This design was run with a modified .lib file in place of the original IHP SG13G2 PDK's. Gate delays, capacitances and power were changed (see the excerpt below), so these are not the results of the original IHP SG13G2. The PDK's .lef, .gds and wire RC files are unchanged.

<file path="config.mk">
export PLATFORM = ihp-sg13g2
export DESIGN_NAME = elevator_scan_ctrl_flat
export DESIGN_NICKNAME = d
export VERILOG_FILES = /design/src/rtl/elevator_scan_ctrl_if.sv /design/src/rtl/elevator_scan_ctrl.sv /design/src/flat_wrapper.sv
export SDC_FILE = /design/constraint.sdc
export NUM_CORES = 1
export LEC_CHECK = 0
export BUFFER_PORTS_ARGS = -buffer_cell sg13g2_buf_4
export CORE_AREA = 18 18 154 157
export DETAILED_ROUTE_END_ITERATION = 8
export DIE_AREA = 0 0 172 175
export HOLD_SLACK_MARGIN = 0.06
export LIB_FILES = /design/modified/sg13g2_stdcell_typ_1p20V_25C.lib
export PLACE_DENSITY_LB_ADDON = 0.1
export SLEW_MARGIN = 20
export SYNTH_ARGS = -nofsm -noshare
export SYNTH_HDL_FRONTEND = slang
export SYNTH_SLANG_ARGS = --single-unit
</file>
<file path="constraint.sdc">
create_clock -name clk -period 1.15 [get_ports clk]
set_input_delay 0.0575 -clock clk [delete_from_list [all_inputs] [get_ports clk]]
set_output_delay 0.0575 -clock clk [all_outputs]
set_load 0.01 [all_outputs]
</file>
<file path="src/rtl/elevator_scan_ctrl_if.sv">
// Request/status bundle of the SCAN elevator controller.
// master: request source and status observer; slave: the controller.
interface elevator_scan_ctrl_if #(
  parameter int unsigned NUM_FLOORS = 10
);
  localparam int unsigned FLOOR_BITS = $clog2(NUM_FLOORS);

  logic [NUM_FLOORS-1:0] upreq;
  logic [NUM_FLOORS-1:0] downreq;
  logic [NUM_FLOORS-1:0] carreq;
  logic [FLOOR_BITS-1:0] floor;
  logic                  up_move;
  logic                  down_move;
  logic                  door_open;
  logic [NUM_FLOORS-1:0] pending;
  logic [6:0]            A;

  modport master (
    output upreq, downreq, carreq,
    input  floor, up_move, down_move, door_open, pending, A
  );

  modport slave (
    input  upreq, downreq, carreq,
    output floor, up_move, down_move, door_open, pending, A
  );
endinterface

</file>
<file path="src/rtl/elevator_scan_ctrl.sv">
// Single-car elevator controller: latched hall/cabin calls, SCAN scheduling,
// per-floor travel timer, timed door and 7-segment floor display.
// Optional macro ELEVATOR_ESTOP_EN adds an estop input that freezes motion.
// Outputs are registered images of the control state, one cycle behind it.
// 7-segment encoding: A[0]=a .. A[6]=g, active high.
module elevator_scan_ctrl #(
  parameter int unsigned NUM_FLOORS    = 10,
  parameter int unsigned TRAVEL_CYCLES = 4,
  parameter int unsigned DOOR_CYCLES   = 8
) (
  input  logic clk,
  input  logic resetN,
`ifdef ELEVATOR_ESTOP_EN
  input  logic estop,
`endif
  elevator_scan_ctrl_if.slave bus
);

  localparam int unsigned FLOOR_BITS = $clog2(NUM_FLOORS);
  localparam int unsigned CNT_MAX    = (TRAVEL_CYCLES > DOOR_CYCLES) ? TRAVEL_CYCLES : DOOR_CYCLES;
  localparam int unsigned CNT_W      = (CNT_MAX > 1) ? $clog2(CNT_MAX) : 1;

  localparam logic [CNT_W-1:0]      TRAVEL_LOAD = CNT_W'(TRAVEL_CYCLES - 1);
  localparam logic [CNT_W-1:0]      DOOR_LOAD   = CNT_W'(DOOR_CYCLES - 1);
  localparam logic [FLOOR_BITS-1:0] TOP_FLOOR   = FLOOR_BITS'(NUM_FLOORS - 1);
  // Top floor has no up call, ground floor has no down call.
  localparam logic [NUM_FLOORS-1:0] UP_MASK     = ~(NUM_FLOORS'(1) << (NUM_FLOORS - 1));
  localparam logic [NUM_FLOORS-1:0] DN_MASK     = ~NUM_FLOORS'(1);

  typedef enum logic [1:0] {
    IDLE      = 2'd0,
    MOVE_UP   = 2'd1,
    MOVE_DOWN = 2'd2,
    DOOR_OPEN = 2'd3
  } state_e;

  state_e                state_q, state_d;
  logic [FLOOR_BITS-1:0] floor_q, floor_d;
  logic                  dir_up_q, dir_up_d;
  logic [CNT_W-1:0]      cnt_q, cnt_d;
  logic [NUM_FLOORS-1:0] up_q, up_d;
  logic [NUM_FLOORS-1:0] dn_q, dn_d;
  logic [NUM_FLOORS-1:0] car_q, car_d;

  logic [FLOOR_BITS-1:0] floor_out_q;
  logic                  up_move_q;
  logic                  down_move_q;
  logic                  door_open_q;
  logic [NUM_FLOORS-1:0] pending_q;
  logic [6:0]            seg_q;

  logic [NUM_FLOORS-1:0] pend;
  logic [NUM_FLOORS-1:0] up_set, dn_set, car_set;
  logic [NUM_FLOORS-1:0] cur_mask, door_mask, keep_mask;
  logic [NUM_FLOORS-1:0] clr_up, clr_dn, clr_car;
  logic                  enter_door;
  logic                  served;
  logic                  frozen;

`ifdef ELEVATOR_ESTOP_EN
  assign frozen = estop;
`else
  assign frozen = 1'b0;
`endif

  assign pend    = up_q | dn_q | car_q;
  assign up_set  = bus.upreq & UP_MASK;
  assign dn_set  = bus.downreq & DN_MASK;
  assign car_set = bus.carreq;

  // Any request strictly beyond floor f in the given direction.
  function automatic logic ahead(input logic [NUM_FLOORS-1:0] v,
                                 input logic [FLOOR_BITS-1:0] f,
                                 input logic                  up);
    logic r;
    r = 1'b0;
    for (int unsigned i = 0; i < NUM_FLOORS; i++) begin
      if (v[i] && (up ? (FLOOR_BITS'(i) > f) : (FLOOR_BITS'(i) < f))) r = 1'b1;
    end
    return r;
  endfunction

  // Stop test applied on arrival at a new floor.
  function automatic logic stop_here(input logic [FLOOR_BITS-1:0] f,
                                     input logic                  up,
                                     input logic [NUM_FLOORS-1:0] v_car,
                                     input logic [NUM_FLOORS-1:0] v_up,
                                     input logic [NUM_FLOORS-1:0] v_dn);
    logic [NUM_FLOORS-1:0] v_all;
    v_all = v_car | v_up | v_dn;
    return (f == '0) || (f == TOP_FLOOR) || v_car[f] ||
           (up ? v_up[f] : v_dn[f]) || (v_all[f] && !ahead(v_all, f, up));
  endfunction

  function automatic logic [6:0] seg7(input logic [3:0] d);
    case (d)
      4'd0:    seg7 = 7'h3F;
      4'd1:    seg7 = 7'h06;
      4'd2:    seg7 = 7'h5B;
      4'd3:    seg7 = 7'h4F;
      4'd4:    seg7 = 7'h66;
      4'd5:    seg7 = 7'h6D;
      4'd6:    seg7 = 7'h7D;
      4'd7:    seg7 = 7'h07;
      4'd8:    seg7 = 7'h7F;
      4'd9:    seg7 = 7'h6F;
      default: seg7 = 7'h00;
    endcase
  endfunction

  // Control state, floor, direction, timer and request latches.
  always_ff @(posedge clk) begin
    if (!resetN) begin
      state_q  <= IDLE;
      floor_q  <= '0;
      dir_up_q <= 1'b1;
      cnt_q    <= '0;
      up_q     <= '0;
      dn_q     <= '0;
      car_q    <= '0;
    end else begin
      state_q  <= state_d;
      floor_q  <= floor_d;
      dir_up_q <= dir_up_d;
      cnt_q    <= cnt_d;
      up_q     <= up_d;
      dn_q     <= dn_d;
      car_q    <= car_d;
    end
  end

  // SCAN scheduling, timers, request serving and latch update.
  always_comb begin
    state_d    = state_q;
    floor_d    = floor_q;
    dir_up_d   = dir_up_q;
    cnt_d      = cnt_q;
    enter_door = 1'b0;
    served     = 1'b0;
    clr_up     = '0;
    clr_dn     = '0;
    clr_car    = '0;
    cur_mask   = NUM_FLOORS'(1) << floor_q;
    door_mask  = '0;
    keep_mask  = '1;
    up_d       = up_q;
    dn_d       = dn_q;
    car_d      = car_q;

    if (!frozen) begin
      case (state_q)
        IDLE: begin
          if (pend[floor_q]) begin
            enter_door = 1'b1;
          end else if (ahead(pend, floor_q, 1'b1)) begin
            state_d  = MOVE_UP;
            dir_up_d = 1'b1;
            cnt_d    = TRAVEL_LOAD;
          end else if (ahead(pend, floor_q, 1'b0)) begin
            state_d  = MOVE_DOWN;
            dir_up_d = 1'b0;
            cnt_d    = TRAVEL_LOAD;
          end
        end
        MOVE_UP, MOVE_DOWN: begin
          if (cnt_q == '0) begin
            floor_d = (state_q == MOVE_UP) ? floor_q + FLOOR_BITS'(1)
                                           : floor_q - FLOOR_BITS'(1);
            if (stop_here(floor_d, dir_up_q, car_q, up_q, dn_q)) enter_door = 1'b1;
            else                                                  cnt_d = TRAVEL_LOAD;
          end else begin
            cnt_d = cnt_q - CNT_W'(1);
          end
        end
        DOOR_OPEN: begin
          if (|((up_set | dn_set | car_set) & cur_mask)) begin
            served = 1'b1;
            cnt_d  = DOOR_LOAD;
          end else if (cnt_q == '0) begin
            if (ahead(pend, floor_q, dir_up_q)) begin
              state_d = dir_up_q ? MOVE_UP : MOVE_DOWN;
              cnt_d   = TRAVEL_LOAD;
            end else if (ahead(pend, floor_q, !dir_up_q)) begin
              state_d  = dir_up_q ? MOVE_DOWN : MOVE_UP;
              dir_up_d = !dir_up_q;
              cnt_d    = TRAVEL_LOAD;
            end else begin
              state_d = IDLE;
            end
          end else begin
            cnt_d = cnt_q - CNT_W'(1);
          end
        end
        default: state_d = IDLE;
      endcase

      // Door opening: serve the floor in the travel direction; reverse at the end of a sweep.
      if (enter_door) begin
        state_d   = DOOR_OPEN;
        cnt_d     = DOOR_LOAD;
        door_mask = NUM_FLOORS'(1) << floor_d;
        clr_car   = door_mask;
        if (dir_up_q) clr_up = door_mask;
        else          clr_dn = door_mask;
        if (!ahead(pend, floor_d, dir_up_q)) begin
          clr_up   = door_mask;
          clr_dn   = door_mask;
          dir_up_d = !dir_up_q;
        end
      end
    end

    if (served) keep_mask = ~cur_mask;
    up_d  = (up_q  & ~clr_up)  | (up_set  & keep_mask);
    dn_d  = (dn_q  & ~clr_dn)  | (dn_set  & keep_mask);
    car_d = (car_q & ~clr_car) | (car_set & keep_mask);
  end

  // Registered status outputs.
  always_ff @(posedge clk) begin
    if (!resetN) begin
      floor_out_q <= '0;
      up_move_q   <= 1'b0;
      down_move_q <= 1'b0;
      door_open_q <= 1'b0;
      pending_q   <= '0;
      seg_q       <= seg7(4'd0);
    end else begin
      floor_out_q <= floor_q;
      up_move_q   <= !frozen && (state_q == MOVE_UP);
      down_move_q <= !frozen && (state_q == MOVE_DOWN);
      door_open_q <= !frozen && (state_q == DOOR_OPEN);
      pending_q   <= pend;
      seg_q       <= seg7(4'(floor_q));
    end
  end

  assign bus.floor     = floor_out_q;
  assign bus.up_move   = up_move_q;
  assign bus.down_move = down_move_q;
  assign bus.door_open = door_open_q;
  assign bus.pending   = pending_q;
  assign bus.A         = seg_q;

endmodule

</file>
<file path="src/flat_wrapper.sv">
// flat-port wrapper written by rule: the top's interface ports become plain ports
module elevator_scan_ctrl_flat 
#(
  parameter int unsigned NUM_FLOORS    = 10,
  parameter int unsigned TRAVEL_CYCLES = 4,
  parameter int unsigned DOOR_CYCLES   = 8
)
  (clk, resetN, bus_upreq, bus_downreq, bus_carreq, bus_floor, bus_up_move, bus_down_move, bus_door_open, bus_pending, bus_A);
  elevator_scan_ctrl_if #(.NUM_FLOORS(NUM_FLOORS)) bus_i ();
  input  logic clk;
  input  logic resetN;
  input wire logic [$bits(bus_i.upreq)-1:0] bus_upreq;
  input wire logic [$bits(bus_i.downreq)-1:0] bus_downreq;
  input wire logic [$bits(bus_i.carreq)-1:0] bus_carreq;
  output wire logic [$bits(bus_i.floor)-1:0] bus_floor;
  output wire logic [$bits(bus_i.up_move)-1:0] bus_up_move;
  output wire logic [$bits(bus_i.down_move)-1:0] bus_down_move;
  output wire logic [$bits(bus_i.door_open)-1:0] bus_door_open;
  output wire logic [$bits(bus_i.pending)-1:0] bus_pending;
  output wire logic [$bits(bus_i.A)-1:0] bus_A;
  assign bus_i.upreq = bus_upreq;
  assign bus_i.downreq = bus_downreq;
  assign bus_i.carreq = bus_carreq;
  assign bus_floor = bus_i.floor;
  assign bus_up_move = bus_i.up_move;
  assign bus_down_move = bus_i.down_move;
  assign bus_door_open = bus_i.door_open;
  assign bus_pending = bus_i.pending;
  assign bus_A = bus_i.A;
  elevator_scan_ctrl #(.NUM_FLOORS(NUM_FLOORS), .TRAVEL_CYCLES(TRAVEL_CYCLES), .DOOR_CYCLES(DOOR_CYCLES)) u_core (.clk(clk), .resetN(resetN), .bus(bus_i));
endmodule
</file>
<file path="ihp-sg13g2_excerpts/config.mk">
# From ihp-sg13g2/config.mk (excerpt)
# A value set with ?= is a default, which the design's own settings replace.
export DONT_USE_CELLS += \
sg13g2_lgcp_1 \
sg13g2_sighold \
sg13g2_slgcp_1 \
sg13g2_dfrbp_2
export MIN_ROUTING_LAYER    ?= Metal2
export MAX_ROUTING_LAYER    ?= Metal5
</file>
<file path="ihp-sg13g2_excerpts/tech.lef">
# From ihp-sg13g2/lef/sg13g2_tech.lef (excerpt)
LAYER Metal1
  TYPE ROUTING ;
  DIRECTION HORIZONTAL ;
  PITCH 0.42 ;
  WIDTH 0.16 ;
END Metal1
LAYER Metal2
  TYPE ROUTING ;
  DIRECTION VERTICAL ;
  PITCH 0.48 ;
  WIDTH 0.20 ;
END Metal2
LAYER Metal3
  TYPE ROUTING ;
  DIRECTION HORIZONTAL ;
  PITCH 0.42 ;
  WIDTH 0.20 ;
END Metal3
LAYER Metal4
  TYPE ROUTING ;
  DIRECTION VERTICAL ;
  PITCH 0.48 ;
  WIDTH 0.20 ;
END Metal4
LAYER Metal5
  TYPE ROUTING ;
  DIRECTION HORIZONTAL ;
  PITCH 0.42 ;
  WIDTH 0.20 ;
END Metal5
# From ihp-sg13g2/lef/sg13g2_stdcell.lef (excerpt)
SITE CoreSite
  CLASS CORE ;
  SIZE 0.48 BY 3.78 ;
END CoreSite
</file>
<file path="ihp-sg13g2_excerpts/setRC.tcl">
# From ihp-sg13g2/setRC.tcl (excerpt)
# Resistance in kohm and capacitance in pF, per um of wire. Final timing uses extracted values instead.
set_layer_rc -layer Metal2 -resistance 2.53519E-03 -capacitance 1.69121E-04
set_layer_rc -layer Metal3 -resistance 1.54329E-03 -capacitance 1.82832E-04
set_layer_rc -layer Metal4 -resistance 6.31424E-04 -capacitance 1.66454E-04
set_layer_rc -layer Metal5 -resistance 6.84051E-04 -capacitance 8.57431E-05
set_wire_rc -signal -resistance 2.07259E-03 -capacitance 1.73072E-04
set_wire_rc -clock -resistance 2.48603E-03 -capacitance 1.44812E-04
</file>
<file path="ihp-sg13g2_excerpts/modified/cells.lib">
/* modified .lib (not the original values) */
/* Excerpt of the modified library that the flow read. It holds, for a selection of cell families,
   the type with the most total area after synthesis of the first run. It also covers part of the
   worst setup path after synthesis of the first run. Some of that path's arcs have their delay
   table, with only the index points near the path's slews and loads. Of an arc's conditions, only
   those that set its delay on the path are kept. Further tables are examples, with their first few
   index points only. Other cells, attributes and tables are omitted. */
/* /design/modified/sg13g2_stdcell_typ_1p20V_25C.lib (modified) */
library (sg13g2_stdcell_typ_1p20V_25C) {
  delay_model : table_lookup;
  capacitive_load_unit (1,pf);
  leakage_power_unit : "1pW";
  time_unit : "1ns";
  voltage_unit : "1V";
  nom_voltage : 1.2;
  power_lut_template (POWER_7x7ds1) {
    variable_1 : input_transition_time;
    variable_2 : total_output_net_capacitance;
  }
  lu_table_template (TIMING_DELAY_7x7ds1) {
    variable_1 : input_net_transition;
    variable_2 : total_output_net_capacitance;
  }
  power_lut_template (passive_POWER_7x1ds1) {
    variable_1 : input_transition_time;
  }
  cell (sg13g2_a21oi_1) {
    area : 9.072;
    cell_leakage_power : 133.938;
    pin (Y) {
      direction : "output";
      function : "!((A1*A2)+B1)";
      max_capacitance : 0.3;
    }
    pin (A1) {
      direction : "input";
      capacitance : 0.00262211;
      rise_capacitance : 0.00259775;
      fall_capacitance : 0.00264647;
    }
    pin (A2) {
      direction : "input";
      capacitance : 0.00265306;
      rise_capacitance : 0.00269336;
      fall_capacitance : 0.00261275;
    }
    pin (B1) {
      direction : "input";
      capacitance : 0.00250411;
      rise_capacitance : 0.00256546;
      fall_capacitance : 0.00244278;
    }
  }
  cell (sg13g2_a221oi_1) {
    area : 14.5152;
    pin (Y) {
      direction : "output";
      function : "!((A1*A2)+(B1*B2)+C1)";
      max_capacitance : 0.3;
      timing () {
        related_pin : "A1";
        timing_sense : negative_unate;
        timing_type : combinational;
        when : "(A2 * B1 * !B2 * !C1)";
        cell_rise (TIMING_DELAY_7x7ds1) {
          index_1 ("0.0186, 0.0966");
          index_2 ("0.001, 0.0234");
          values ( \
            "0.0576666, 0.165969", \
            "0.072974, 0.182412" \
          );
        }
      }
    }
    pin (A1) {
      direction : "input";
      capacitance : 0.0025809;
      rise_capacitance : 0.00255889;
      fall_capacitance : 0.00260291;
    }
    pin (A2) {
      direction : "input";
      capacitance : 0.00261215;
      rise_capacitance : 0.00265416;
      fall_capacitance : 0.00257015;
    }
    pin (B1) {
      direction : "input";
      capacitance : 0.00254434;
      rise_capacitance : 0.0025371;
      fall_capacitance : 0.00255158;
    }
    pin (B2) {
      direction : "input";
      capacitance : 0.00262791;
      rise_capacitance : 0.00268417;
      fall_capacitance : 0.00257167;
    }
    pin (C1) {
      direction : "input";
      capacitance : 0.00248463;
      rise_capacitance : 0.00255203;
      fall_capacitance : 0.00241723;
    }
  }
  cell (sg13g2_and2_1) {
    area : 9.072;
    cell_leakage_power : 133.482;
    pin (X) {
      direction : "output";
      function : "(A*B)";
      max_capacitance : 0.3;
      timing () {
        related_pin : "A";
        timing_sense : positive_unate;
        timing_type : combinational;
        cell_rise (TIMING_DELAY_7x7ds1) {
          index_1 ("0.0186, 0.0966, 0.174");
          index_2 ("0.001, 0.0234");
          values ( \
            "0.0338117, 0.0688918", \
            "0.0502285, 0.085805", \
            "0.0610016, 0.0969995" \
          );
        }
      }
    }
    pin (A) {
      direction : "input";
      capacitance : 0.00277139;
      rise_capacitance : 0.00277336;
      fall_capacitance : 0.00276941;
    }
    pin (B) {
      direction : "input";
      capacitance : 0.00276437;
      rise_capacitance : 0.00282256;
      fall_capacitance : 0.00270619;
    }
  }
  cell (sg13g2_buf_1) {
    area : 7.2576;
    cell_leakage_power : 83.8409;
    pin (X) {
      direction : "output";
      function : "A";
      max_capacitance : 0.3;
      timing () {
        related_pin : "A";
        timing_sense : positive_unate;
        timing_type : combinational;
        cell_fall (TIMING_DELAY_7x7ds1) {
          index_1 ("0.0186, 0.0966");
          index_2 ("0.001, 0.0234");
          values ( \
            "0.0274031, 0.0561033", \
            "0.0444503, 0.0739107" \
          );
        }
      }
    }
    pin (A) {
      direction : "input";
      capacitance : 0.00205968;
      rise_capacitance : 0.00208638;
      fall_capacitance : 0.00203299;
    }
  }
  cell (sg13g2_dfrbpq_1) {
    area : 48.9888;
    cell_leakage_power : 576.883;
    pin (Q) {
      direction : "output";
      function : "IQ";
      max_capacitance : 0.3;
      timing () {
        related_pin : "CLK";
        timing_sense : non_unate;
        timing_type : rising_edge;
        cell_fall (TIMING_DELAY_7x7ds1) {
          index_1 ("0.0186, 0.0966");
          index_2 ("0.001, 0.0234, 0.039");
          values ( \
            "0.0879424, 0.119197, 0.138927", \
            "0.10938, 0.140706, 0.160514" \
          );
        }
      }
    }
    pin (CLK) {
      direction : "input";
      capacitance : 0.0034898;
      rise_capacitance : 0.00374138;
      fall_capacitance : 0.00319628;
      internal_power () {
        rise_power (passive_POWER_7x1ds1) {
          index_1 ("0.0186, 0.0966, 0.174");
          values ( \
            "0.0159074, 0.0153511, 0.0153891" \
          );
        }
      }
    }
    pin (D) {
      direction : "input";
      capacitance : 0.00178872;
      rise_capacitance : 0.00177601;
      fall_capacitance : 0.00180145;
    }
    pin (RESET_B) {
      direction : "input";
      capacitance : 0.00640919;
      rise_capacitance : 0.0064217;
      fall_capacitance : 0.00639876;
    }
    ff (IQ,IQN) {
      clear : "RESET_B'";
      clocked_on : "CLK";
      next_state : "D";
    }
  }
  cell (sg13g2_inv_1) {
    area : 5.4432;
    cell_leakage_power : 43.4722;
    pin (Y) {
      direction : "output";
      function : "!(A)";
      max_capacitance : 0.3;
      timing () {
        related_pin : "A";
        timing_sense : negative_unate;
        timing_type : combinational;
        cell_rise (TIMING_DELAY_7x7ds1) {
          index_1 ("0.0186, 0.0966");
          index_2 ("0.001, 0.0234, 0.039");
          values ( \
            "0.0121332, 0.0500892, 0.0756008", \
            "0.0235017, 0.0751536, 0.101682" \
          );
        }
      }
    }
    pin (A) {
      direction : "input";
      capacitance : 0.0031542;
      rise_capacitance : 0.00321112;
      fall_capacitance : 0.00309728;
    }
  }
  cell (sg13g2_mux2_1) {
    area : 18.144;
    cell_leakage_power : 273.436;
    pin (X) {
      direction : "output";
      function : "(!S*A0)+(S*A1)";
      max_capacitance : 0.3;
      timing () {
        related_pin : "S";
        timing_sense : negative_unate;
        timing_type : combinational;
        when : "(A0 * !A1)";
        cell_fall (TIMING_DELAY_7x7ds1) {
          index_1 ("0.0186, 0.0966");
          index_2 ("0.001, 0.0234");
          values ( \
            "0.0831642, 0.12281", \
            "0.103195, 0.142798" \
          );
        }
      }
    }
    pin (A0) {
      direction : "input";
      capacitance : 0.00283616;
      rise_capacitance : 0.00287947;
      fall_capacitance : 0.00279284;
    }
    pin (A1) {
      direction : "input";
      capacitance : 0.0029423;
      rise_capacitance : 0.00298544;
      fall_capacitance : 0.00289917;
    }
    pin (S) {
      direction : "input";
      capacitance : 0.00515132;
      rise_capacitance : 0.00519852;
      fall_capacitance : 0.00510411;
    }
  }
  cell (sg13g2_nand2_1) {
    area : 7.2576;
    cell_leakage_power : 90.9951;
    pin (Y) {
      direction : "output";
      function : "!(A*B)";
      max_capacitance : 0.3;
    }
    pin (A) {
      direction : "input";
      capacitance : 0.00314566;
      rise_capacitance : 0.00319113;
      fall_capacitance : 0.0031002;
    }
    pin (B) {
      direction : "input";
      capacitance : 0.00324615;
      rise_capacitance : 0.00337467;
      fall_capacitance : 0.00311762;
    }
  }
  cell (sg13g2_nand4_1) {
    area : 10.8864;
    pin (Y) {
      direction : "output";
      function : "!(A*B*C*D)";
      max_capacitance : 0.3;
      timing () {
        related_pin : "D";
        timing_sense : negative_unate;
        timing_type : combinational;
        cell_fall (TIMING_DELAY_7x7ds1) {
          index_1 ("0.0186, 0.0966, 0.174");
          index_2 ("0.001, 0.0234");
          values ( \
            "0.0572398, 0.180014", \
            "0.0750679, 0.20009", \
            "0.087285, 0.216271" \
          );
        }
      }
    }
    pin (A) {
      direction : "input";
      capacitance : 0.00312942;
      rise_capacitance : 0.00316369;
      fall_capacitance : 0.00309514;
    }
    pin (B) {
      direction : "input";
      capacitance : 0.00328127;
      rise_capacitance : 0.00338661;
      fall_capacitance : 0.00317592;
    }
    pin (C) {
      direction : "input";
      capacitance : 0.00330169;
      rise_capacitance : 0.00342088;
      fall_capacitance : 0.00318249;
    }
    pin (D) {
      direction : "input";
      capacitance : 0.00326928;
      rise_capacitance : 0.00340218;
      fall_capacitance : 0.00313639;
    }
  }
  cell (sg13g2_nor2_1) {
    area : 7.2576;
    cell_leakage_power : 85.4112;
    pin (Y) {
      direction : "output";
      function : "!(A+B)";
      max_capacitance : 0.3;
      timing () {
        related_pin : "B";
        timing_sense : negative_unate;
        timing_type : combinational;
        cell_rise (TIMING_DELAY_7x7ds1) {
          index_1 ("0.0186, 0.0966, 0.174");
          index_2 ("0.001, 0.0234");
          values ( \
            "0.0326082, 0.154453", \
            "0.0536528, 0.186933", \
            "0.0650203, 0.217533" \
          );
        }
      }
      internal_power () {
        related_pin : "B";
        rise_power (POWER_7x7ds1) {
          index_1 ("0.0186, 0.0966");
          index_2 ("0.001, 0.0234");
          values ( \
            "0.00257644, 0.00305833", \
            "0.00248022, 0.00276618" \
          );
        }
      }
    }
    pin (A) {
      direction : "input";
      capacitance : 0.0026758;
      rise_capacitance : 0.00265072;
      fall_capacitance : 0.00270088;
    }
    pin (B) {
      direction : "input";
      capacitance : 0.00256877;
      rise_capacitance : 0.00263364;
      fall_capacitance : 0.0025039;
    }
  }
  cell (sg13g2_o21ai_1) {
    area : 9.072;
    cell_leakage_power : 100.046;
    pin (Y) {
      direction : "output";
      function : "!((A1+A2)*B1)";
      max_capacitance : 0.3;
      timing () {
        related_pin : "A1";
        timing_sense : negative_unate;
        timing_type : combinational;
        cell_fall (TIMING_DELAY_7x7ds1) {
          index_1 ("0.0186, 0.0966, 0.174");
          index_2 ("0.001, 0.0234, 0.039");
          values ( \
            "0.044489, 0.135729, 0.197852", \
            "0.0702837, 0.169493, 0.232066", \
            "0.0862906, 0.198046, 0.263091" \
          );
        }
      }
      internal_power () {
        related_pin : "B1";
        rise_power (POWER_7x7ds1) {
          index_1 ("0.0186, 0.0966, 0.174");
          index_2 ("0.001, 0.0234");
          values ( \
            "0.00293444, 0.0038243", \
            "0.00266869, 0.00341533", \
            "0.00292561, 0.00316469" \
          );
        }
      }
    }
    pin (A1) {
      direction : "input";
      capacitance : 0.00367499;
      rise_capacitance : 0.00377596;
      fall_capacitance : 0.00357402;
    }
    pin (A2) {
      direction : "input";
      capacitance : 0.00364125;
      rise_capacitance : 0.00384502;
      fall_capacitance : 0.00343749;
    }
    pin (B1) {
      direction : "input";
      capacitance : 0.0034985;
      rise_capacitance : 0.00359659;
      fall_capacitance : 0.00340041;
    }
  }
  cell (sg13g2_or2_1) {
    area : 9.072;
    pin (X) {
      direction : "output";
      function : "(A+B)";
      max_capacitance : 0.3;
      timing () {
        related_pin : "A";
        timing_sense : positive_unate;
        timing_type : combinational;
        cell_fall (TIMING_DELAY_7x7ds1) {
          index_1 ("0.0186, 0.0966");
          index_2 ("0.001, 0.0234, 0.039");
          values ( \
            "0.0574915, 0.0975731, 0.11991", \
            "0.0756946, 0.116286, 0.138643" \
          );
        }
      }
    }
    pin (A) {
      direction : "input";
      capacitance : 0.00283906;
      rise_capacitance : 0.00282819;
      fall_capacitance : 0.00284992;
    }
    pin (B) {
      direction : "input";
      capacitance : 0.00264169;
      rise_capacitance : 0.0027013;
      fall_capacitance : 0.00258206;
    }
  }
  cell (sg13g2_or3_1) {
    area : 12.7008;
    cell_leakage_power : 134.115;
    pin (X) {
      direction : "output";
      function : "(A+B+C)";
      max_capacitance : 0.3;
    }
    pin (A) {
      direction : "input";
      capacitance : 0.00298336;
      rise_capacitance : 0.00299553;
      fall_capacitance : 0.00297121;
    }
    pin (B) {
      direction : "input";
      capacitance : 0.00290677;
      rise_capacitance : 0.00294904;
      fall_capacitance : 0.00286451;
    }
    pin (C) {
      direction : "input";
      capacitance : 0.00276354;
      rise_capacitance : 0.0028743;
      fall_capacitance : 0.0026528;
    }
  }
  cell (sg13g2_tiehi) {
    area : 7.2576;
    cell_leakage_power : 60.3887;
    pin (L_HI) {
      direction : "output";
      function : "1";
    }
  }
  cell (sg13g2_xnor2_1) {
    area : 14.5152;
    cell_leakage_power : 132.442;
    pin (Y) {
      direction : "output";
      function : "!(A^B)";
      max_capacitance : 0.3;
      timing () {
        related_pin : "B";
        timing_sense : non_unate;
        timing_type : combinational;
        cell_rise (TIMING_DELAY_7x7ds1) {
          index_1 ("0.0966, 0.174");
          index_2 ("0.0234, 0.039");
          values ( \
            "0.114598, 0.162464", \
            "0.132763, 0.181143" \
          );
        }
      }
    }
    pin (A) {
      direction : "input";
      capacitance : 0.00680237;
      rise_capacitance : 0.00684253;
      fall_capacitance : 0.00676221;
    }
    pin (B) {
      direction : "input";
      capacitance : 0.00615686;
      rise_capacitance : 0.00618263;
      fall_capacitance : 0.00613108;
    }
  }
}
</file>
Results with the modified .lib:
# ---- Cells and area after synthesis of the first run, for the excerpt's cell types
# lib_cell n total_area_um2
set synth_cell_usage {}
lappend synth_cell_usage {dfrbpq_1 64 3135.3}
lappend synth_cell_usage {o21ai_1 96 870.9}
lappend synth_cell_usage {nor2_1 84 609.6}
lappend synth_cell_usage {a21oi_1 64 580.6}
lappend synth_cell_usage {nand2_1 79 573.4}
lappend synth_cell_usage {a221oi_1 32 464.5}
lappend synth_cell_usage {buf_1 63 457.2}
lappend synth_cell_usage {mux2_1 12 217.7}
lappend synth_cell_usage {nand4_1 18 196.0}
lappend synth_cell_usage {and2_1 21 190.5}
lappend synth_cell_usage {or3_1 15 190.5}
lappend synth_cell_usage {xnor2_1 13 188.7}
lappend synth_cell_usage {or2_1 9 81.6}
lappend synth_cell_usage {inv_1 10 54.4}
lappend synth_cell_usage {tiehi 1 7.3}
lappend synth_cell_usage {{other types (19)} 206 2176.4}
lappend synth_cell_usage {total 787 9994.7}

# ---- Cell delays on the worst setup path before layout of the first run
# Ideal clock, no wire load.
dict set report synth_launch {
  kind {register to register}
  launch_clock_arrival_ns 0.0000
}
# lib_cell arc edge_in_out input_transition_ns load_pF arc_delay_ns t_out_ns
set synth_arcs {}
lappend synth_arcs {dfrbpq_1 {CLK to Q} {rise to fall} 0.0000 0.0023 0.0847 0.0847}
lappend synth_arcs {buf_2 {A to X} {fall to fall} 0.0105 0.0307 0.0504 0.1352}
lappend synth_arcs {or2_1 {A to X} {fall to fall} 0.0304 0.0020 0.0621 0.1973}
lappend synth_arcs {buf_1 {A to X} {fall to fall} 0.0157 0.0152 0.0450 0.2422}
lappend synth_arcs {nor3_1 {B to Y} {fall to rise} 0.0290 0.0090 0.1340 0.3762}
lappend synth_arcs {o21ai_1 {A1 to Y} {rise to fall} 0.1386 0.0174 0.1564 0.5327}
lappend synth_arcs {xnor2_1 {B to Y} {fall to rise} 0.1228 0.0268 0.1313 0.6640}
lappend synth_arcs {o21ai_1 {A2 to Y} {rise to fall} 0.1392 0.0026 0.0747 0.7387}
lappend synth_arcs {a221oi_1 {A1 to Y} {fall to rise} 0.0592 0.0034 0.0773 0.8160}
lappend synth_arcs {nand4_1 {D to Y} {rise to fall} 0.0612 0.0073 0.1020 0.9180}
lappend synth_arcs {nor2_1 {B to Y} {fall to rise} 0.0837 0.0079 0.0906 1.0086}
lappend synth_arcs {mux2_1 {S to X} {rise to fall} 0.0855 0.0018 0.1018 1.1104}
dict set report synth_capture {
  arrival_time_ns 1.1104
  required_ns 1.0830
  path_slack_ns -0.0273
}

Results with the modified .lib:
==> results of run 1 <==
repair_timing:
item,in CTS,in global routing
endpoints found under the setup margin,30,36
gates resized for setup,25,45
pin swaps,28,39
hold buffers,21,0
hold endpoints to repair,20,0
setup buffers,13,19
registers in the layout, indices dropped and copies added (netlist names):
signal and flops:
u_core.bus.pending 10, u_core.car_q 10, u_core.dn_q 10, u_core.up_q 10, u_core.bus.A 7, u_core.bus.floor 4
u_core.floor_q 4, u_core.cnt_q 3, u_core.state_q 2, u_core.bus.door_open 1, u_core.bus.down_move 1, u_core.bus.up_move 1
u_core.dir_up_q 1
final timing paths:
path                     to  slack [ns]  cells after the start
max          u_core.dn_q[2]       -0.06                     17
min reg2reg  u_core.up_q[9]        0.16                      2
min          u_core.up_q[8]        0.09                      4
max reg2reg  u_core.dn_q[2]       -0.06                     17
cells by family (layout without fill, tap and decap cells):
family,count (synthesis),after routing,synth area share
compound gates,230,230,0.236
xor+xnor,13,13,0.0189
buf+inv,86,391,0.0635
flops,64,64,0.314
mux,14,14,0.0294
other cells,1,64,0.000726
simple gates,379,379,0.338
placed cells by master, fill, tap and decap left out, types with 5 or more instances in the layout:
cell type,count
buf_1,206
o21ai_1,96
nor2_1,78
nand2_1,74
buf_4,65
tiehi,64
dfrbpq_1,59
buf_2,56
a21oi_1,54
nor3_1,37
a221oi_1,32
nand3_1,31
buf_8,31
a22oi_1,22
nor3_2,21
and2_1,21
dlygate4sd3_1,21
nand2b_1,18
nand4_1,18
a21o_1,15
or3_1,15
nor2b_1,14
xnor2_1,13
mux2_1,12
a21oi_2,11
inv_1,10
or2_1,9
nor4_1,8
nor2_2,6
nand2_2,5
dfrbpq_2,5
final cells by class:
cell class | instances | area [um2] | share of cell area
Inverter | 10 | 54.4 | 0.00382
Timing Repair Buffer | 364 | 3720 | 0.261
Clock buffer | 17 | 392 | 0.0275
Tie cell | 64 | 464 | 0.0326
Multi-Input combinational cell | 636 | 6470 | 0.454
Sequential cell | 64 | 3140 | 0.221
per-layer routing:
metal,vias to the layer above,global-route usage,routed length (um)
Metal5,-,0.00108,610
Metal2,3547,0.369,14200
Metal4,87,0.0330,5980
Metal3,849,0.223,13700
Metal1,3561,-,-
power by group through the flow:
stage                     Clock (mW)  Combinational, mW  Sequential (mW)
after floorplan                    0               5.22             5.27
after global placement             0               8.52             5.33
after detailed placement           0               8.68             5.35
after CTS                       1.80               9.11             5.34
after global routing            1.90               10.4             5.39
final                           1.77               9.88             5.35
worst min-delay path: cells and delay by family:
family                 cells  cell delay, ns
buffers and inverters      1            0.03
AO/OA/AOI/OAI              1            0.03
AND/OR/NAND/NOR            2            0.09
metrics by stage:
stage,util,power [mW],worst slack [ns]
global placement,0.699,13.9,-0.0462
CTS,0.752,16.3,-0.0296
global route,0.773,17.7,-0.118
floorplan,-,10.5,-0.00338
finish,0.773,17.0,-0.0577
detailed placement,0.699,14.0,-0.0904
==> results.md, run 1 <==
* Status: complete, but fails checks
* Failing checks: design-rule violations, max-fanout violations, negative setup slack
* Worst setup margin at -0.0577 ns
* Overall via count from detail_route at 8,044
* Initial DRC count at 981
* CP arrival at approximately 1.3 ns
* Most instantiated cells after synthesis: 96 x o21ai_1, 84 x nor2_1, 79 x nand2_1
* Root buffer cell: buf_4
* First-pass GRT wire length at just over 50 mm
* Clock network power share at 0.104
* Worst EP required at 1.24 ns
* Worst slew margin at 0.919
* Vias per cell at around 7
* DP Wirelength at 26.8 mm
* DRT antenna net count at 0
* Setup tns final at -0.624 ns
* Max-fanout violation count at 1
* # IOs at 56
* CP delay by family, top: buffers and inverters
* Row cnt at 36
* Tap Cells at 0
* Post-synthesis register bit count at 64
* Seq/Total Area, Yosys at 0.314
* Clock slew seen by the registers of the worst setup and hold paths at roughly 0.02 ns
* Number of max-cap violations at 0
* Yosys warns at 1
* FILL cells at 851
* Internal power at 11.1 mW
* Critical-path cell list: buf_2, buf_1, nor2b_1, buf_2, nor2_1, nand4_1, buf_1, nand3_1, a22oi_1, nor4_2, buf_2, buf_1, buf_8, a21oi_1, buf_4, o21ai_1, nand3_1
* Critical path class: flip-flop to flip-flop
* # nets final at 1,189
* Yosys cell types at 34
* IO Port Bufs at between 50 and 60
* Critical path startpoint: u_core.floor_q[3]
* Combinational power share at 0.581
* Area grow syn2layout at 42.5%
* Initial antenna violation count at 0
* Max Clock Freq at 0.828 GHz
* Flop pwr share at 0.315
* Routed WL per cell at between 20 and 30 um
* GRT Residual Overflow at 0
* Crit-path max cell delay at 0.13 ns
* Syn_area_per_cell at 12.7 um2
* Die footprint at 30,100 um2
* Switching power share of the total at 0.348
* H-tree levels at 4
* RSZ-0062 raised after global routing: yes
* Post-synth top area share at 0.314
* Pwr/cell area at ~1200 nW/um2
* CP bufs+invs at 8
* Maximum VDD drop at 51.9 mV
* Reg2reg start: u_core.floor_q[3]
* Worst Max-Slew Pin Slew at between 0.2 and 0.25 ns
* TritonCTS clock tree: done
* Synth Flop Type: dfrbpq_1
* N_diodes at 0
* Die Span X at 172 um
* # setup viols final at 27
* GRT Resource Usage Total at 0.152
* Final hold vios at 0
* Share of cells above drive strength 1 at 0.183
* Final Max Tran Viols at 0
* Most instantiated library cell after synthesis: o21ai_1
* Skew-Pair Late Insertion Delay at 0.16 ns
* Post-route cell area at 14,200 um2
* Slowest-stage cell, CP: nor4_2
* TritonCTS buffer count at 17
* Synthesized area at approximately 10000 um2
* Drt total wl at 34.5 mm
* CTS Buffer Depth at 2
* Vias in the first global route at 7,343
* P_leak at 353 nW
* Nature of the critical path startpoint: flip-flop
* TritonRoute pass-1 iters at 9
* Hold WS at 0.0857 ns
* Non-filler instance count after layout at 1,155
* TritonCTS Sinks at between 60 and 70
* Cell total after placement at 1,090
* Hold crit path type: input pin to flip-flop
* Area of placed instances at approximately 13,000 um2
* Final estimated routing congestion in global placement at 0.614
* Cells after synthesis at 787
* Final period utilization at 1.05
* Critical Path Sink Type: flip-flop
* Main area contributors after synthesis: dfrbpq_1 31%, o21ai_1 8.7%, nor2_1 6.1%, a21oi_1 5.8%, nand2_1 5.7%
* DRC viols at 1
* Post-synth top area cell: dfrbpq_1
* Largest net degree at the start of global routing at 17
* Initial Util at 0.543
* Die height at 175 um
* Sw power at 5.92 mW
* CP Max Fanout at 8
* HP Start: bus_upreq[8]
* Final worst path period need at ~1.2 ns
* Clock skew at 0.00398 ns
* Core box area at 18,400 um2
Note: power is estimated with default switching activity, not from simulation.
==> run 2, diff against run 1 <==
==> constraint.sdc (replaced) <==
create_clock -name clk -period 1.05 [get_ports clk]
set_input_delay 0.0525 -clock clk [delete_from_list [all_inputs] [get_ports clk]]
set_output_delay 0.0525 -clock clk [all_outputs]
set_load 0.01 [all_outputs]
Results with the modified .lib:
==> run 2 against run 1 <==
Compared with the run above: flip-flop and latch count stayed put; routed wire length is 5.1% higher; worst hold slack worse by 0.0043 ns; clock power is 14% higher; largest cell class unchanged; sequential power is 7.9% higher; sequential share of layout area is 1.1 points lower; highest routed layer unchanged; clock-buffer cell count stayed put; the flow finishes with violations (max-fanout violations, negative setup slack); register-to-register slack worse by 0.18 ns; final cell count is 5.3% higher.
==> results.md, run 2 (same netlist as run 1, synthesis figures left out) <==
* CTS Buffer Depth at 2
* Final worst path period need at 1.28 ns
* Worst EP required at 1.14 ns
* Most frequent cells in the layout: 222 x buf_1, 96 x o21ai_1, 92 x buf_2, 76 x nor2_1, 76 x nand2_1
* Slowest-stage cell, CP: o21ai_1
* P_leak at 326 nW
* Drt total wl at 36.2 mm
* Vias in the first global route at 7,614
* Overall via count from detail_route at 8,150
* FILL cells at 769
* Worst setup margin at -0.235 ns
* Final hold vios at 0
* Worst Max-Slew Pin Slew at 0.205 ns
* Vias per cell at 6.70
* Tap Cells at 0
* Max Clock Freq at 0.779 GHz
* # IOs at 56
* First-pass GRT wire length at 53.6 mm
* CP delay by family, top: buffers and inverters
* Nature of the critical path startpoint: flip-flop
* Area grow syn2layout at 49.7%
* Initial DRC count at 1,089
* CP arrival at 1.37 ns
* Status: complete, but fails checks
* Row cnt at 36
* Root buffer cell: buf_4
* IO Port Bufs at 53
* CP Max Fanout at 3
* Die footprint at 30,100 um2
* N_diodes at 0
* Final estimated routing congestion in global placement at 0.658
* Worst slew margin at 0.918
* Final core occ at 0.812
* Critical path class: flip-flop to flip-flop
* Initial Util at 0.543
* Critical Path Sink Type: flip-flop
* WL Metal2 at 14.9 mm
* Metal3 WL at 14.2 mm
* DRC viols at 0
* # setup viols final at 36
* Failing checks: max-fanout violations, negative setup slack
* GRT Residual Overflow at 0
* Critical-path cell list: nor2b_2, buf_2, buf_8, buf_8, nor3_2, buf_2, o21ai_1, buf_2, xnor2_1, buf_2, o21ai_1, a221oi_1, nand4_1, buf_2, buf_2, nor2_2, mux2_1
* RSZ-0062 raised after global routing: yes
* Max-fanout violation count at 1
* Hold WS at 0.0814 ns
* CP bufs+invs at 8
* Cell mode on critical path: buf_2
* TritonCTS clock tree: done
* Core box area at 18,400 um2
* Final period utilization at 1.22
* Pwr/cell area at 1320 nW/um2
* Die Span X at around 170 um
* Final Max Tran Viols at 0
* TritonRoute pass-1 iters at 5
* TritonCTS Sinks at 64
* # nets final at ~1,300
* H-tree levels at 4
* Clock skew at 0.00382 ns
* DP Worst Slack at -0.186 ns
* Largest net degree at the start of global routing at 17
* DR WL Metal4 at 6.54 mm
* Hold crit path type: input pin to flip-flop
* Number of max-cap violations at 0
* Most common cell after layout, fill and taps aside: buf_1
* Initial antenna violation count at 0
* Crit-path max cell delay at 0.15 ns
* Die height at 175 um
* Routed WL per cell at 29.8 um
* Share of cells above drive strength 1 at 0.212
* Skew-Pair Late Insertion Delay at 0.16 ns
* DRT antenna net count at 0
* GRT Resource Usage Total at 0.160
* DP Wirelength at about 27 mm
* Maximum VDD drop at roughly 38 mV
* Clock slew seen by the registers of the worst setup and hold paths at 0.02 ns
* TritonCTS buffer count at 17
==> run 2: cell types whose count changed in the layout (fill, tap and decap cells not counted), moves of 3 or more <==
cell | before | now
buf_8 | 31 | 37
a21oi_2 | 11 | 8
a21oi_1 | 54 | 57
nor4_1 | 8 | 4
buf_1 | 206 | 222
buf_2 | 56 | 92
nor4_2 | 4 | 8
==> run 2: power breakdown <==
part / total, mW / internal [mW] / switching, mW
logic: 12.0 / 6.09 / 5.95
clock network: 2.01 / 1.17 / 0.836
registers: 5.77 / 5.61 / 0.169
total: 19.8 / 12.9 / 6.95
==> run 2: final cells by class <==
cell class | instances | area, um2 | share of cell area
sequential | 64 | 3140 | 0.210
inverter | 10 | 56.2 | 0.00376
clock buffer | 17 | 392 | 0.0262
multi-input combinational | 636 | 6500 | 0.434
tie | 64 | 464 | 0.0310
timing repair buffer | 425 | 4410 | 0.295
==> run 2: timing repair <==
item,in CTS,in global routing
hold endpoints to repair,21,0
endpoints found under the setup margin,36,36
setup buffers,27,9
gates resized for setup,81,35
hold buffers,21,0
pin swaps,61,38
==> run 2: metal layers <==
| metal | up-vias | track usage | part of all wire |
|---|---|---|---|
| Metal5 | - | 0.000840 | 0.015 |
| Metal4 | 81 | 0.0433 | 0.18 |
| Metal3 | 851 | 0.232 | 0.39 |
| Metal2 | 3530 | 0.382 | 0.41 |
| Metal1 | 3688 | - | - |
==> run 2: metrics by stage <==
| step | area (um2) | total power [mW] | instances | TNS, ns |
|---|---|---|---|---|
| 6_report | 15000 | 19.8 | 1216 | -5.64 |
| 5_1_grt | 15000 | 20.5 | 1216 | -7.29 |
| 4_1_cts | 14700 | 18.8 | 1209 | -3.41 |
| 3_5_place_dp | 13300 | 15.6 | 1148 | -5.30 |
| 3_3_place_gp | 13300 | 15.4 | 1148 | -4.15 |
| 2_1_floorplan | 10500 | 11.5 | 850 | -2.01 |
==> run 2: tightest hold or removal path: stages <==
cell,delay (ns)
buf_4,0.03
and2_1,0.05
nor3_2,0.04
a21oi_2,0.03
==> run 2: worst paths after layout <==
path	from	end	slack [ns]	cells past startpoint
min	bus_downreq[4]	u_core.dn_q[4]	0.08	4
min reg2reg	u_core.up_q[9]	u_core.up_q[9]	0.17	2
max	u_core.state_q[0]	u_core.dir_up_q	-0.23	17
max reg2reg	u_core.state_q[0]	u_core.dir_up_q	-0.23	17
==> run 3, diff against run 2 <==
==> constraint.sdc (replaced) <==
create_clock -name clk -period 1.05 [get_ports clk]
set_input_delay 0.21 -clock clk [delete_from_list [all_inputs] [get_ports clk]]
set_output_delay 0.21 -clock clk [all_outputs]
set_load 0.01 [all_outputs]
Results with the modified .lib:
==> run 3 against run 2 <==
Compared with the run above: the flow still finishes with violations (max-fanout violations, negative setup slack); sequential power about the same; clock-buffer cell count unchanged; sequential share of layout area increased by 0.13 points; critical path type unchanged; critical endpoint is now u_core.dn_q[5]; highest routed layer unchanged.
==> results.md, run 3 (same netlist as run 1, synthesis figures left out) <==
* Tap Cells at 0
* Clock slew seen by the registers of the worst setup and hold paths at 0.02 ns
* CP bufs+invs at 4
* # setup viols final at 36
* Crit-path max cell delay at approximately 0.17 ns
* First-pass GRT wire length at around 52 mm
* Largest net degree at the start of global routing at 17
* N_diodes at 0
* Maximum VDD drop at 36.3 mV
* TritonRoute pass-1 iters at 5
* Number of max-cap violations at 0
* Row cnt at 36
* Cell total after placement at 1,177
* DP Wirelength at between 20 and 30 mm
* Sw power at 6.85 mW
* # IOs at 56
* IO Port Bufs at 53
* CP delay by family, top: simple AND/OR/NAND/NOR gates
* H-tree levels at 4
* Final hold vios at 0
* Final period utilization at 1.21
* Final Max Tran Viols at 0
* Die height at 175 um
* Die Span X at 172 um
* Vias in the first global route at 7,614
* Critical-path cell list: buf_2, buf_1, xnor2_1, nand2b_2, a221oi_1, o21ai_1, or4_1, nor4_2, buf_2, a21oi_2, nor4_2, buf_2, o21ai_1
* Most common cell after layout, fill and taps aside: buf_1
* TritonCTS Sinks at 64
* Critical Path Sink Type: flip-flop
* Overall via count from detail_route at 8,239
* RSZ-0062 raised after global routing: yes
* Failing checks: max-fanout violations, negative setup slack
* DP Worst Slack at -0.242 ns
* Root buffer cell: buf_4
* CP Max Fanout at 6
* Drt total wl at 35.3 mm
* P_leak at between 300 and 400 nW
* DRT antenna net count at 0
* Hold crit path type: input pin to flip-flop
* Vias per cell at between 6 and 7
* Pwr/cell area at 1320 nW/um2
* Routed WL per cell at between 20 and 30 um
* Combinational power share at 0.605
* Worst setup margin at -0.224 ns
* Slowest-stage cell, CP: nor4_2
* Core box area at 18,400 um2
* GRT Residual Overflow at 0
* Status: complete, but fails checks
* Tot Pwr at 19.6 mW
* CTS Buffer Depth at 2
* Skew-Pair Late Insertion Delay at 0.16 ns
* TritonCTS buffer count at 17
* TritonCTS clock tree: done
* Worst slew margin at 0.918
* Initial antenna violation count at 0
* CP arrival at 1.36 ns
* Max Clock Freq at 0.785 GHz
* # nets final at between 1,000 and 1,500
* GRT Resource Usage Total at 0.153
* Area of placed instances at around 14,000 um2
* Switching power share of the total at 0.351
* Critical path class: flip-flop to flip-flop
* Nature of the critical path startpoint: flip-flop
* Initial DRC count at 1,067
* Most frequent cells in the layout: 265 x buf_1, 96 x o21ai_1, 81 x buf_4, 76 x nand2_1, 73 x nor2_1
* Non-filler instance count after layout at about 1,200
* Final estimated routing congestion in global placement at 0.620
* Cts hold-fix bufs at 0
* Post-route cell area at 14,900 um2
* Max-fanout violation count at 1
* Share of cells above drive strength 1 at 0.204
* Cell mode on critical path: buf_2
* Initial Util at 0.543
* Worst EP required at 1.13 ns
* Clock skew at ~0.014 ns
* Flop pwr share at 0.294
* DRC viols at 0
* Die footprint at approximately 30,000 um2
* Clock network power share at 0.101
* Worst Max-Slew Pin Slew at 0.205 ns
* Area grow syn2layout at 48.6%
* Internal power at 12.7 mW
* Final worst path period need at 1.27 ns
run 3: cell type report:
type | instances | area [um2]
inverters | 10 | 59.9
multi-input cells | 636 | 6520
flip-flops and latches | 64 | 3140
fillers | 807 | 3560
clock buffers | 17 | 392
repair buffers | 438 | 4280
tie cells | 64 | 464
run 3: through the flow:
step / utilization / hold WS (ns) / TNS, ns
after global routing: 0.807 / 0.104 / -8.16
after global placement: 0.736 / 0.149 / -5.23
after detailed placement: 0.736 / 0.154 / -5.84
after floorplan: - / 0.144 / -2.01
after CTS: 0.789 / 0.134 / -4.46
final: 0.807 / 0.142 / -5.40
run 3: path summary, 6_finish.rpt:
kind	startpoint	end	slack [ns]	cells after the start
worst min-delay path	bus_carreq[8]	u_core.car_q[8]	0.14	3
worst min register to register	u_core.up_q[9]	u_core.up_q[9]	0.16	2
worst max-delay path	u_core.state_q[0]	u_core.dn_q[5]	-0.22	13
worst max register to register	u_core.state_q[0]	u_core.dn_q[5]	-0.22	13
run 3: what timing repair did:
item,CTS,global route
setup buffers,24,13
setup endpoints to repair,36,36
endpoints found under the hold margin,0,0
gates resized for setup,76,36
pin swaps,70,34
run 3: tightest hold or removal path, cell delays in order:
cell,delay (ns)
buf_4,0.03
nand2_1,0.02
a21oi_1,0.03
run 3: power groups by stage:
stage	logic [mW]	clock network (mW)	registers [mW]
floorplan	5.77	0	5.77
CTS	10.9	1.99	5.75
global placement	9.74	0	5.74
detailed placement	9.95	0	5.76
finish	11.8	1.97	5.75
global route	12.4	2.09	5.78
run 3: metal layers:
| layer | vias up | GRT usage | wire length (um) |
|---|---|---|---|
| Metal1 | 3713 | - | - |
| Metal2 | 3648 | 0.369 | 14700 |
| Metal3 | 826 | 0.223 | 14000 |
| Metal4 | 52 | 0.0384 | 6190 |
| Metal5 | - | 0.000959 | 373 |
